### src/rtl/disp_pkg.sv
// Shared types and constants for the signed-decimal display decoder.
// Holds the FSM state encoding, segment constants and the BCD helpers.
package disp_pkg;

    typedef enum logic [1:0] {
        ST_IDLE    = 2'd0,
        ST_CONVERT = 2'd1,
        ST_UPDATE  = 2'd2
    } state_t;

    localparam logic [6:0] SEG_BLANK = 7'h7F;
    localparam logic [6:0] SEG_MINUS = 7'h3F;
    localparam logic [3:0] CODE_BLANK = 4'hF;
    localparam logic [2:0] LAST_ITER = 3'd7;

    // Active-low {g,f,e,d,c,b,a} pattern for one decimal digit; other codes blank.
    function automatic logic [6:0] digit_to_seg(input logic [3:0] d);
        logic [6:0] s;
        case (d)
            4'd0:    s = 7'h40;
            4'd1:    s = 7'h79;
            4'd2:    s = 7'h24;
            4'd3:    s = 7'h30;
            4'd4:    s = 7'h19;
            4'd5:    s = 7'h12;
            4'd6:    s = 7'h02;
            4'd7:    s = 7'h78;
            4'd8:    s = 7'h00;
            4'd9:    s = 7'h10;
            default: s = SEG_BLANK;
        endcase
        return s;
    endfunction

    // Double-dabble correction applied to a BCD nibble before each shift.
    function automatic logic [3:0] dd_adjust(input logic [3:0] n);
        logic [3:0] r;
        if (n >= 4'd5) begin
            r = n + 4'd3;
        end else begin
            r = n;
        end
        return r;
    endfunction

endpackage

### src/rtl/seg7_encode.sv
// Combinational 4-bit digit code to active-low seven-segment pattern.
module seg7_encode
    import disp_pkg::*;
(
    input  logic [3:0] i_code,
    output logic [6:0] o_seg
);

    // Table lookup; non-decimal codes produce a blank digit.
    always_comb begin
        o_seg = digit_to_seg(i_code);
    end

endmodule

### src/rtl/twos_display_decoder.sv
// Captures an 8-bit two's-complement value, converts it to sign + BCD magnitude
// with a sequential double-dabble, and scans it onto a 4-digit 7-segment display.
module twos_display_decoder
    import disp_pkg::*;
#(
    parameter int REFRESH_DIV = 100_000
) (
    input  logic       clk,
    input  logic       btnC,
    input  logic       btnU,
    input  logic [7:0] sw,
    output logic [6:0] seg,
    output logic [3:0] an,
    output logic       dp,
    output logic       busy,
    output logic       neg
);

    localparam int CW = (REFRESH_DIV > 2) ? $clog2(REFRESH_DIV) : 1;
    localparam logic [CW-1:0] SCAN_LAST = CW'(REFRESH_DIV - 1);

    state_t      r_state;
    logic        r_btnU_prev;
    logic [19:0] r_work;
    logic [2:0]  r_count;
    logic        r_sign;
    logic        r_nonzero;
    logic [3:0]  r_h;
    logic [3:0]  r_t;
    logic [3:0]  r_o;
    logic        r_neg;
    logic        r_busy;
    logic [CW-1:0] r_scan_cnt;
    logic [1:0]  r_idx;
    logic [6:0]  r_seg;
    logic [3:0]  r_an;

    logic        w_load;
    logic [7:0]  w_mag;
    logic [19:0] w_adj;
    logic [3:0]  w_code;
    logic [6:0]  w_enc;
    logic [6:0]  w_seg_next;

    // Rising edge of the load request, only honoured while idle.
    always_comb begin
        w_load = btnU & ~r_btnU_prev & (r_state == ST_IDLE);
    end

    // Magnitude of the switch value; 8'h80 maps to 128 as unsigned.
    always_comb begin
        if (sw[7]) begin
            w_mag = ~sw + 8'd1;
        end else begin
            w_mag = sw;
        end
    end

    // Work register layout {H,T,O,mag}: correct each BCD nibble ahead of the shift.
    always_comb begin
        w_adj        = r_work;
        w_adj[19:16] = dd_adjust(r_work[19:16]);
        w_adj[15:12] = dd_adjust(r_work[15:12]);
        w_adj[11:8]  = dd_adjust(r_work[11:8]);
    end

    // Load-edge history; cleared by reset so a held button after reset still loads.
    always_ff @(posedge clk) begin
        if (btnC) begin
            r_btnU_prev <= 1'b0;
        end else begin
            r_btnU_prev <= btnU;
        end
    end

    // Conversion FSM; shown digits only change in UPDATE so the display is double-buffered.
    always_ff @(posedge clk) begin
        if (btnC) begin
            r_state   <= ST_IDLE;
            r_work    <= 20'd0;
            r_count   <= 3'd0;
            r_sign    <= 1'b0;
            r_nonzero <= 1'b0;
            r_h       <= 4'd0;
            r_t       <= 4'd0;
            r_o       <= 4'd0;
            r_neg     <= 1'b0;
            r_busy    <= 1'b0;
        end else begin
            case (r_state)
                ST_IDLE: begin
                    if (w_load) begin
                        r_state   <= ST_CONVERT;
                        r_busy    <= 1'b1;
                        r_sign    <= sw[7];
                        r_nonzero <= (sw != 8'd0);
                        r_work    <= {12'd0, w_mag};
                        r_count   <= 3'd0;
                    end else begin
                        r_state <= ST_IDLE;
                    end
                end
                ST_CONVERT: begin
                    r_work  <= w_adj << 1;
                    r_count <= r_count + 3'd1;
                    if (r_count == LAST_ITER) begin
                        r_state <= ST_UPDATE;
                    end else begin
                        r_state <= ST_CONVERT;
                    end
                end
                ST_UPDATE: begin
                    r_h     <= r_work[19:16];
                    r_t     <= r_work[15:12];
                    r_o     <= r_work[11:8];
                    r_neg   <= r_sign & r_nonzero;
                    r_busy  <= 1'b0;
                    r_state <= ST_IDLE;
                end
                default: begin
                    r_state <= ST_IDLE;
                    r_busy  <= 1'b0;
                end
            endcase
        end
    end

    // Free-running scan timer; each wrap moves to the next digit position.
    always_ff @(posedge clk) begin
        if (btnC) begin
            r_scan_cnt <= '0;
            r_idx      <= 2'd0;
        end else if (r_scan_cnt == SCAN_LAST) begin
            r_scan_cnt <= '0;
            r_idx      <= r_idx + 2'd1;
        end else begin
            r_scan_cnt <= r_scan_cnt + CW'(1);
        end
    end

    // Digit selection with leading-zero blanking.
    always_comb begin
        case (r_idx)
            2'd0:    w_code = r_o;
            2'd1:    w_code = ((r_h == 4'd0) && (r_t == 4'd0)) ? CODE_BLANK : r_t;
            2'd2:    w_code = (r_h == 4'd0) ? CODE_BLANK : r_h;
            default: w_code = CODE_BLANK;
        endcase
    end

    seg7_encode u_seg7_encode (
        .i_code (w_code),
        .o_seg  (w_enc)
    );

    // The leftmost position carries only the sign.
    always_comb begin
        if (r_idx == 2'd3) begin
            w_seg_next = r_neg ? SEG_MINUS : SEG_BLANK;
        end else begin
            w_seg_next = w_enc;
        end
    end

    // Registered display drive.
    always_ff @(posedge clk) begin
        if (btnC) begin
            r_seg <= SEG_BLANK;
            r_an  <= 4'hF;
        end else begin
            r_seg <= w_seg_next;
            r_an  <= ~(4'b0001 << r_idx);
        end
    end

    assign seg  = r_seg;
    assign an   = r_an;
    assign dp   = 1'b1;
    assign busy = r_busy;
    assign neg  = r_neg;

endmodule

### config.mk
export PLATFORM = ihp-sg13g2
export DESIGN_NAME = twos_display_decoder
export DESIGN_NICKNAME = d
export VERILOG_FILES = /design/src/rtl/disp_pkg.sv /design/src/rtl/seg7_encode.sv /design/src/rtl/twos_display_decoder.sv
export SDC_FILE = /design/constraint.sdc
export NUM_CORES = 1
export LEC_CHECK = 0
export ABC_AREA = 1
export BUFFER_PORTS_ARGS = -buffer_cell sg13g2_buf_2
export CAP_MARGIN = 25
export CORE_ASPECT_RATIO = 0.75
export CORE_MARGIN = 35
export CORE_UTILIZATION = 54
export DETAILED_ROUTE_END_ITERATION = 12
export GPL_TIMING_DRIVEN = 0
export PLACE_DENSITY_LB_ADDON = 0.12
export SYNTH_ARGS = -nofsm -noshare
export SYNTH_HDL_FRONTEND = slang
export SYNTH_HIERARCHICAL = 1
export SYNTH_SLANG_ARGS = --single-unit
### constraint.sdc
create_clock -name clk -period 1.7 [get_ports clk]
set_clock_uncertainty 0.15 [all_clocks]
set_input_delay 0.17 -clock clk [delete_from_list [all_inputs] [get_ports clk]]
set_output_delay 0.17 -clock clk [all_outputs]
set_load 0.01 [all_outputs]
==> reports/summary.txt, run 1 <==
Synth area leaders: dfrbpq_1 (55%), o21ai_1 (6.8%), a21oi_1 (6.3%)
root buffer cell: buf_4
TritonRoute pass-1 iters: 4
fin. max-slew vios: 0
reg-to-reg critical path startpoint: r_h[0]
status: finished, violations left
H-tree depth: 4
CP Capture Type: register
total wire length: 11.5 mm
Clock power frac: 32.1%
Hold Worst Slack: 0.0222 ns
PwrDens: 463 nW/um^2
io pins: 25
Worst-path clk slew: 0.03 ns
DRC viols: 0
vias in the first global route: 3,092
multi-input logic area: 2490 sq um
core footprint: 11,400 sq um
port bufs: 22
Syn Area/Cell: 15.3 sq um
chip width: 196 microns
CP max FO: 5
total CTS buffers: 17
Syn Inst Count: 416
Clock Latency Late Sink: 0.33 ns
RSZ-0062 raised after global routing: yes
sequential fraction of the synthesis area: 55.2%
type of the worst setup path: reg -> reg
final net count: 581
YS warnings: 4
clk buf depth: 2
Reg2Reg Depth: 12
fin crit share: 100%
vias per cell: 5.40
Sw Share: 15.9%
Synth top area share: 55.2%
Synth Flop Type: dfrbpq_1
Comb pwr share: 4.6%
Peak supply drop: 5560 uV
R2R Path End: seg[3]
antenna violations before repair: 0
max-fanout violation count: 1
Critical Path RT: 1.76 ns
routability-driven placement congestion ratio: 0.495
Mapped Area: 6380 sq um
design area: 7990 sq um
global route overflow: 0
Setup crit start kind: register
CP endpoint: seg[3]
# setup viols final: 1
CTS tree: built
flop2flop setup slack: -0.003 ns
cell taking the most area after synthesis: dfrbpq_1
DR WL/cell: 20.0 microns
Area after DPL: 7190 sq um
Sequential Power Share: 63.3%
gr usage total: 4.72%
first-pass GRT wire length: 18.0 mm
Via Count: 3,113
HPWL after detailed placement: 8.42 mm
arrival time worst endpoint: 1.76 ns
final hold violation count: 0
register area: 3530 sq um
Pleak: 253 nW
Power Internal: 0.00311 W
largest net degree at the start of global routing: 17
worst setup margin: -0.00307 ns
Hold WC Path Type: in -> reg
share of post-route cells with drive strength above 1: 12.3%
worst slew pin tran: 0.277 ns
FILL cells: 546
fmax: 587 MHz
MaxCap Viol Count: 0
Antenna Violating Nets Remaining: 0
Starting Density: 56.2%
Initial DRC Count: 183
Core Util, Final: 70.3%
Sink Count: 72
die area: 32,100 sq um
sw power: 0.000589 W
# diodes: 0
violated checks: max-fanout violations, negative setup slack
Seq cells post-synth: 72
area growth from synthesis to layout: 25.1%
Synth cell types: 27
Site Rows: 24
tap cell count: 0
CP Launch Point: r_h[0]
Final min period: 1.70 ns
die height: 164 microns
normalized max-slew margin: 89.0%
logic make-up (layout without fill, tap and decap cells):
| kind of cell | count (synthesis) | count (layout) | synth area share (%) |
|---|---|---|---|
| flops | 72 | 72 | 55.2 |
| compound gates | 107 | 107 | 15.7 |
| simple gates | 169 | 169 | 22.7 |
| buf+inv | 67 | 155 | 6.22 |
| other cells | 1 | 73 | 0.114 |
repair_timing:
action,CTS,global route
hold buffers,10,0
resized for setup,3,11
setup buffers,2,17
hold endpoints to repair,11,0
pin swaps,2,13
setup endpoints to repair,11,19
layout make-up:
class	count	share of cell area, %
Multi-Input combinational cell	276	31.2
Sequential cell	72	44.3
Timing Repair Buffer	63	7.43
Buffer	13	1.18
Clock buffer	17	4.91
Inverter	54	3.82
Clock inverter	8	0.545
Tie cell	73	6.63
power by group through the flow:
stage / logic, W / clock network, W / registers, W
after floorplan: 0.0000939 / 0 / 0.00236
after global placement: 0.000140 / 0 / 0.00236
after detailed placement: 0.000151 / 0 / 0.00236
after CTS: 0.000166 / 0.00121 / 0.00234
after global routing: 0.000193 / 0.00127 / 0.00234
final: 0.000169 / 0.00119 / 0.00234
cell usage after synthesis, drive strengths merged (4+ instances only):
library cell,count
nor2,40
nand4,4
buf,13
nand2,52
nor3,28
o21ai,48
dfrbpq,72
nor2b,4
a22oi,11
nand3,19
a21oi,44
nand2b,13
inv,54
a21o,4
flip-flops by register name (all words and copies together) (netlist names), 3 cells and up:
register    count
r_work         20
r_o             4
r_h             4
seg             7
an              4
r_count         3
r_scan_cnt     17
r_t             4
worst min-delay path by stage:
| stage | from | endpoint | slack [ns] | cells after the start |
|---|---|---|---|---|
| after detailed placement | r_scan_cnt[0] | r_scan_cnt[0] | 0.12 | 1 |
| after floorplan | r_scan_cnt[0] | r_scan_cnt[0] | 0.11 | 1 |
| final | sw[1] | r_work[1] | 0.02 | 5 |
| after global routing | sw[1] | r_work[1] | 0.03 | 5 |
| after global placement | r_scan_cnt[0] | r_scan_cnt[0] | 0.12 | 1 |
| after CTS | sw[1] | r_work[1] | 0.02 | 5 |
layer usage:
metal | share of wire [%] | GRT usage [%] | wire length, microns | up-vias
Metal2 | 52 | 11.7 | 6030 | 1340
Metal4 | 4.2 | 0 | 486 | 0
Metal5 | 0 | 0 | 0 | -
Metal1 | - | - | - | 1683
Metal3 | 44 | 7.65 | 5030 | 90
worst max-delay path, cell delays in order, from the launching register on:
cell and delay (ns):
dfrbpq_2 0.20, nor4_2 0.24, nand2_1 0.12, nor3_2 0.16, o21ai_1 0.09, o21ai_1 0.08, buf_2 0.15, buf_1 0.09
nor2_2 0.05, nor2_2 0.07, nand2_2 0.07, nand3_1 0.04, nand2b_1 0.07
stage by stage:
step / TNS [ns] / total power [W] / instances / setup slack (ns)
floorplan: 0 / 0.00245 / 488 / 0.0868
global placement: -0.0794 / 0.00250 / 510 / -0.0485
detailed placement: -0.804 / 0.00251 / 522 / -0.147
CTS: 0 / 0.00371 / 559 / 0.00791
global route: -1.25 / 0.00380 / 576 / -0.136
finish: -0.00307 / 0.00369 / 576 / -0.00307
layout by cell type, fill, tap and decap left out, types with 10 or more instances in the layout:
| master | count |
|---|---|
| nand2_1 | 42 |
| nand2_2 | 10 |
| dlygate4sd3_1 | 10 |
| a21oi_1 | 44 |
| tiehi | 73 |
| o21ai_1 | 48 |
| nor2_1 | 36 |
| nor3_1 | 24 |
| buf_1 | 41 |
| buf_8 | 16 |
| dfrbpq_1 | 68 |
| a22oi_1 | 11 |
| inv_1 | 58 |
| nand3_1 | 19 |
| nand2b_1 | 12 |
| buf_2 | 25 |
No activity file was read; power rests on OpenSTA's default activity.
==> inputs of run 2 (changes only) <==
- CORE_MARGIN: 35 -> 30
- MAX_ROUTING_LAYER: not set -> Metal4
==> run 2 against run 1 <==
The run ends with max-fanout violations unresolved. Worst hold slack improved by 0.093 ns. Count of clock-buffer cells in the layout did not move. First-iteration DRC count fell by 7.7%. Sequential power barely moved. Power rose by 0.25%. Design area fell by 1.0%. Critical path depth fell by 3. Cell count fell by 1.6%. Sequential share of layout area rose by 0.42 points. Critical path type unchanged. Largest cell class unchanged. Highest routed layer unchanged.
==> reports/summary.txt, run 2 (same netlist as run 1, synthesis figures left out) <==
worst slew pin tran: 0.340 ns (was 0.277 ns)
antenna violations before repair: 0 (unchanged)
clk buf depth: 2 (unchanged)
post-route Metal2 wirelength: 6.09 mm (was 6.03 mm)
share of post-route cells with drive strength above 1: 11.3% (was 12.3%)
CP max FO: 4 (was 5)
Metal3 WL: 4.97 mm (was 5.03 mm)
max FFs per register: 20 (unchanged)
max-fanout violation count: 1 (unchanged)
die area: 28,600 sq um (was 32,100 sq um)
Worst-path clk slew: 0.03 ns (about the same)
total CTS buffers: 17 (unchanged)
PwrDens: 469 nW/um^2 (was 463 nW/um^2)
violated checks: max-fanout violations (was max-fanout violations, negative setup slack)
largest net degree at the start of global routing: 17 (unchanged)
type of the worst setup path: reg -> reg (unchanged)
Final min period: 1.65 ns (was 1.70 ns)
Pleak: 253 nW (about the same)
total wire length: 11.5 mm (about the same)
RSZ-0062 raised after global routing: yes (unchanged)
routability-driven placement congestion ratio: 0.604 (was 0.495)
MaxCap Viol Count: 0 (unchanged)
first-pass GRT wire length: 18.2 mm (was 18.0 mm)
Antenna Violating Nets Remaining: 0 (unchanged)
area growth from synthesis to layout: 23.8% (was 25.1%)
arrival time worst endpoint: 1.72 ns (was 1.76 ns)
Setup crit start kind: register (unchanged)
Starting Density: 56.2% (unchanged)
most common cell after layout, fill and taps aside: tiehi (unchanged)
Most flops, register: r_work (unchanged)
fin. max-slew vios: 0 (unchanged)
CP Capture Type: register (unchanged)
CP max-delay cell: nor3_2 (was nor4_2)
Critical Path RT: 1.77 ns (was 1.76 ns)
root buffer cell: buf_4 (unchanged)
fmax: 605 MHz (was 587 MHz)
slowest stage delay, CP: 0.20 ns (was 0.24 ns)
vias per cell: 5.41 (was 5.40)
status: finished, violations left (unchanged)
normalized max-slew margin: 86.4% (was 89.0%)
Bufs and invs on worst path: 0 (was 2)
crit-path cells: nand2_2 > nor3_2 > nand4_1 > nor3_2 > nand4_1 > nor3_2 > nand2_2 > nand2b_2 > nor2b_2 (was nor4_2 > nand2_1 > nor3_2 > o21ai_1 > o21ai_1 > buf_2 > buf_1 > nor2_2 > nor2_2 > nand2_2 > nand3_1 > nand2b_1)
HPWL after detailed placement: 8.74 mm (was 8.42 mm)
fin crit share: 97.2% (was 100%)
DRC viols: 0 (unchanged)
port bufs: 22 (unchanged)
vias in the first global route: 3,095 (was 3,092)
chip width: 186 microns (was 196 microns)
tap cell count: 0 (unchanged)
DR WL/cell: 20.2 microns (was 20.0 microns)
commonest non-fill, non-tap cells in the layout: tiehi (73), dfrbpq_1 (70), inv_1 (58), o21ai_1 (48), nand2_1 (45) (was tiehi (73), dfrbpq_1 (68), inv_1 (58), o21ai_1 (48), a21oi_1 (44))
# diodes: 0 (unchanged)
Peak supply drop: 9150 uV (was 5560 uV)
Clock Latency Late Sink: 0.34 ns (was 0.33 ns)
Site Rows: 24 (unchanged)
Sink Count: 72 (unchanged)
global route overflow: 0 (unchanged)
Initial DRC Count: 169 (was 183)
final hold violation count: 0 (unchanged)
Power, Total: 0.00370 W (was 0.00369 W)
Via Count: 3,070 (was 3,113)
DR WL Metal4: 393 microns (was 486 microns)
final net count: 572 (was 581)
# setup viols final: 0 (was 1)
design area: 7900 sq um (was 7990 sq um)
core footprint: 11,400 sq um (unchanged)
H-tree depth: 4 (unchanged)
most used cell, CP: nor3_2
Hold WC Path Type: reg -> reg (was in -> reg)
io pins: 25 (unchanged)
CTS tree: built (unchanged)
gr usage total: 7.51% (was 4.72%)
Top delay family on crit path: simple AND/OR/NAND/NOR gates (unchanged)
Area after DPL: 7190 sq um (unchanged)
die height: 154 microns (was 164 microns)
TritonRoute pass-1 iters: 4 (unchanged)
[run 2: changes by cell type in the layout (fill, tap and decap cells not counted)]
cell	change
buf_1	-7
buf_2	-2
dfrbpq_1	+2
dfrbpq_2	-2
nand2_1	+3
nand2_2	-3
[run 2: worst reg2reg max path: stages, from the launching register on]
cell and delay (ns):
dfrbpq_2 0.19, nand2_2 0.07, nor3_2 0.14, nand4_1 0.19, nor3_2 0.18, nand4_1 0.19, nor3_2 0.20, nand2_2 0.09
nand2b_2 0.03, nor2b_2 0.09
[run 2: area by class of cell]
type | instances | area (sq um)
flip-flops and latches | 72 | 3530
clock inverters | 8 | 43.5
fillers | 569 | 3460
multi-input cells | 276 | 2480
inverters | 54 | 305
repair buffers | 54 | 524
tie cells | 73 | 530
clock buffers | 17 | 392
plain buffers | 13 | 94.3
[run 2: power by group]
group,switching [W],internal (W),total [W]
registers,0.0000157,0.00232,0.00234
logic,0.000113,0.0000589,0.000172
clock network,0.000469,0.000723,0.00119
total,0.000598,0.00311,0.00370
[run 2: through the flow]
stage	setup slack, ns	std cells	setup TNS, ns	util [%]	hold slack [ns]
3_3_place_gp	-0.0607	510	-0.138	62.5	0.119
5_1_grt	-0.0501	567	-0.205	69.5	0.133
4_1_cts	0.00407	559	0	68.9	0.134
2_1_floorplan	0.0868	488	0	-	0.108
3_5_place_dp	-0.118	522	-0.822	63.3	0.121
6_report	0.0479	567	0	69.5	0.115
[run 2: routing by layer]
layer	share of wire (%)	vias up	track usage [%]
Metal5	0	-	-
Metal4	3.4	0	0
Metal3	43	77	8.90
Metal2	53	1325	13.3
Metal1	-	1668	-
[run 2: path summary, 6_finish.rpt]
kind                      start        endpoint  slack (ns)  cells after the start
setup reg to reg  r_scan_cnt[0]  r_scan_cnt[16]        0.05                      9
setup / recovery  r_scan_cnt[0]  r_scan_cnt[16]        0.05                      9
hold reg to reg   r_scan_cnt[0]   r_scan_cnt[0]        0.11                      1
hold / removal    r_scan_cnt[0]   r_scan_cnt[0]        0.11                      1
[run 2: repair_timing]
item / in CTS / in global routing
resized for setup: 3 / 6
hold buffers: 10 / 0
setup buffers: 2 / 8
setup endpoints to repair: 17 / 19
pin swaps: 2 / 8
hold endpoints to repair: 12 / 0
==> inputs of run 3 (changes only) <==
- CTS_BUF_LIST: not set -> sg13g2_buf_8
==> run 3 against run 2 <==
The flow still finishes with violations (max-fanout violations). Critical path depth rose by 3. Design area down 1.6%. Via count shrank 0.46%. Largest cell class unchanged. Sequential share of layout area is 0.67 points higher. Setup slack better by 0.012 ns.
==> reports/summary.txt, run 3 (same netlist as run 1, synthesis figures left out) <==
status: finished, violations left (unchanged)
violated checks: max-fanout violations (unchanged)
Antenna Violating Nets Remaining: 0 (unchanged)
multi-input logic area: 2480 sq um (unchanged)
RSZ-0062 raised after global routing: yes (unchanged)
normalized max-slew margin: 85.9% (was 86.4%)
Sink Count: 72 (unchanged)
final net count: 564 (was 572)
PwrDens: 477 nW/um^2 (was 469 nW/um^2)
clk buf depth: 2 (unchanged)
worst min-delay path endpoint: r_work[5] (was r_scan_cnt[0])
core footprint: 11,400 sq um (unchanged)
Most flops, register: r_work (unchanged)
Starting Density: 56.2% (unchanged)
type of the worst setup path: reg -> reg (unchanged)
first-pass GRT wire length: 18.1 mm (was 18.2 mm)
Final min period: 1.64 ns (was 1.65 ns)
Initial DRC Count: 181 (was 169)
final hold violation count: 0 (unchanged)
Peak supply drop: 9110 uV (was 9150 uV)
vias per cell: 5.47 (was 5.41)
Power, Total: 0.00371 W (was 0.00370 W)
Metal3 WL: 5.03 mm (was 4.97 mm)
total CTS buffers: 17 (unchanged)
worst slew pin tran: 0.353 ns (was 0.340 ns)
CP max-delay cell: nor4_2 (was nor3_2)
Core Util, Final: 68.4% (was 69.5%)
vias in the first global route: 3,064 (was 3,095)
reg-to-reg critical path startpoint: r_h[3] (was r_scan_cnt[0])
area growth from synthesis to layout: 21.8% (was 23.8%)
max-fanout violation count: 1 (unchanged)
CP Capture Type: register (unchanged)
register area: 3530 sq um (about the same)
post-route Metal2 wirelength: 6.13 mm (was 6.09 mm)
Critical Path RT: 1.65 ns (was 1.77 ns)
die height: 154 microns (unchanged)
port bufs: 22 (unchanged)
most used cell, CP: nand2_1 (was nor3_2)
slowest stage delay, CP: 0.21 ns (was 0.20 ns)
# setup viols final: 0 (unchanged)
most common cell after layout, fill and taps aside: tiehi (unchanged)
Clock Latency Late Sink: 0.23 ns (was 0.34 ns)
Top delay family on crit path: simple AND/OR/NAND/NOR gates (unchanged)
DR WL/cell: 20.4 microns (was 20.2 microns)
Reg2Reg Depth: 12 (was 9)
DR WL Metal4: 271 microns (was 393 microns)
largest net degree at the start of global routing: 17 (unchanged)
global route overflow: 0 (unchanged)
HPWL after detailed placement: 8.74 mm (unchanged)
share of post-route cells with drive strength above 1: 11.1% (was 11.3%)
tap cell count: 0 (unchanged)
die area: 28,600 sq um (unchanged)
design area: 7780 sq um (was 7900 sq um)
Worst-path clk slew: 0.03 ns (about the same)
CP Launch Point: r_h[3] (was r_scan_cnt[0])
crit-path cells: nor4_2 > nand2_1 > nor3_2 > o21ai_1 > o21ai_1 > buf_2 > inv_4 > nand2_2 > nand2_1 > nand2_1 > nand3_1 > nand2b_1 (was nand2_2 > nor3_2 > nand4_1 > nor3_2 > nand4_1 > nor3_2 > nand2_2 > nand2b_2 > nor2b_2)
Pleak: 258 nW (was 253 nW)
chip width: 186 microns (unchanged)
Setup crit start kind: register (unchanged)
fin. max-slew vios: 0 (unchanged)
Area after DPL: 7190 sq um (unchanged)
flop2flop setup slack: 0.06 ns (was 0.05 ns)
arrival time worst endpoint: 1.59 ns (was 1.72 ns)
Via Count: 3,056 (was 3,070)
Min-Delay Path Depth: 4 (was 1)
FILL cells: 579 (was 569)
DRC viols: 0 (unchanged)
Cell Count, Final, Fillers Out: 559 (was 567)
TritonRoute pass-1 iters: 4 (unchanged)
launch point of the worst hold path: sw[5] (was r_scan_cnt[0])
io pins: 25 (unchanged)
CP max FO: 5 (was 4)
root buffer cell: buf_8 (was buf_4)
H-tree depth: 4 (unchanged)
Bufs and invs on worst path: 2 (was 0)
routability-driven placement congestion ratio: 0.604 (unchanged)
max FFs per register: 20 (unchanged)
antenna violations before repair: 0 (unchanged)
Site Rows: 24 (unchanged)
highest routed metal layer: Metal4 (unchanged)
# diodes: 0 (unchanged)
CTS tree: built (unchanged)
fin crit share: 96.5% (was 97.2%)
Hold WC Path Type: in -> reg (was reg -> reg)
gr usage total: 7.45% (was 7.51%)
fmax: 610 MHz (was 605 MHz)
R2R Path End: seg[3] (was r_scan_cnt[16])
total wire length: 11.4 mm (was 11.5 mm)
MaxCap Viol Count: 0 (unchanged)
commonest non-fill, non-tap cells in the layout: tiehi (73), dfrbpq_1 (72), inv_1 (58), o21ai_1 (48), nand2_1 (45) (was tiehi (73), dfrbpq_1 (70), inv_1 (58), o21ai_1 (48), nand2_1 (45))
placed cells: 522 (unchanged)
-- run 3: area by class of cell --
cell class / count / share of cell area (%)
repair buffers: 46 / 5.06
clock inverters: 8 / 0.560
multi-input cells: 276 / 31.9
plain buffers: 13 / 1.21
inverters: 54 / 3.92
tie cells: 73 / 6.81
flip-flops and latches: 72 / 45.4
clock buffers: 17 / 5.16
-- run 3: repair_timing --
action	in CTS	in global routing
setup buffers	2	8
endpoints found under the setup margin	17	19
pin swaps	2	6
cloned	0	0
resized for setup	3	4
hold buffers	2	0
hold endpoints to repair	2	0
-- run 3: worst reg2reg max path, delay by kind of cell (launching register included) --
family / cells / stage delay [ns]
buffers and inverters: 2 / 0.20
AO/OA/AOI/OAI: 2 / 0.24
flip-flops: 1 / 0.20
AND/OR/NAND/NOR: 8 / 0.72
-- run 3: per-layer routing --
layer	vias up	track usage, %
Metal5	-	-
Metal4	0	0
Metal3	79	8.88
Metal2	1325	13.1
Metal1	1652	-
-- run 3: how the worst max path moves through the flow --
stage / slack (ns) / endpoint / cells past startpoint
after floorplan: 0.09 / seg[6] / 11
after global placement: -0.06 / seg[6] / 11
after detailed placement: -0.12 / seg[6] / 11
after CTS: 0.006 / r_scan_cnt[16] / 9
after global routing: -0.06 / r_scan_cnt[16] / 9
final: 0.06 / seg[3] / 12
-- run 3: stage by stage --
stage	hold WS (ns)	setup WS [ns]	setup TNS, ns
after global placement	0.119	-0.0607	-0.138
after floorplan	0.108	0.0868	0
after detailed placement	0.121	-0.118	-0.822
after CTS	0.0304	0.00558	0
after global routing	0.0395	-0.0565	-0.215
final	0.0433	0.0595	0
-- run 3: report_power, final --
group,switching (W),internal [W]
clock,0.000468,0.000740
sequential,0.0000159,0.00233
combinational,0.000112,0.0000491
total,0.000596,0.00311
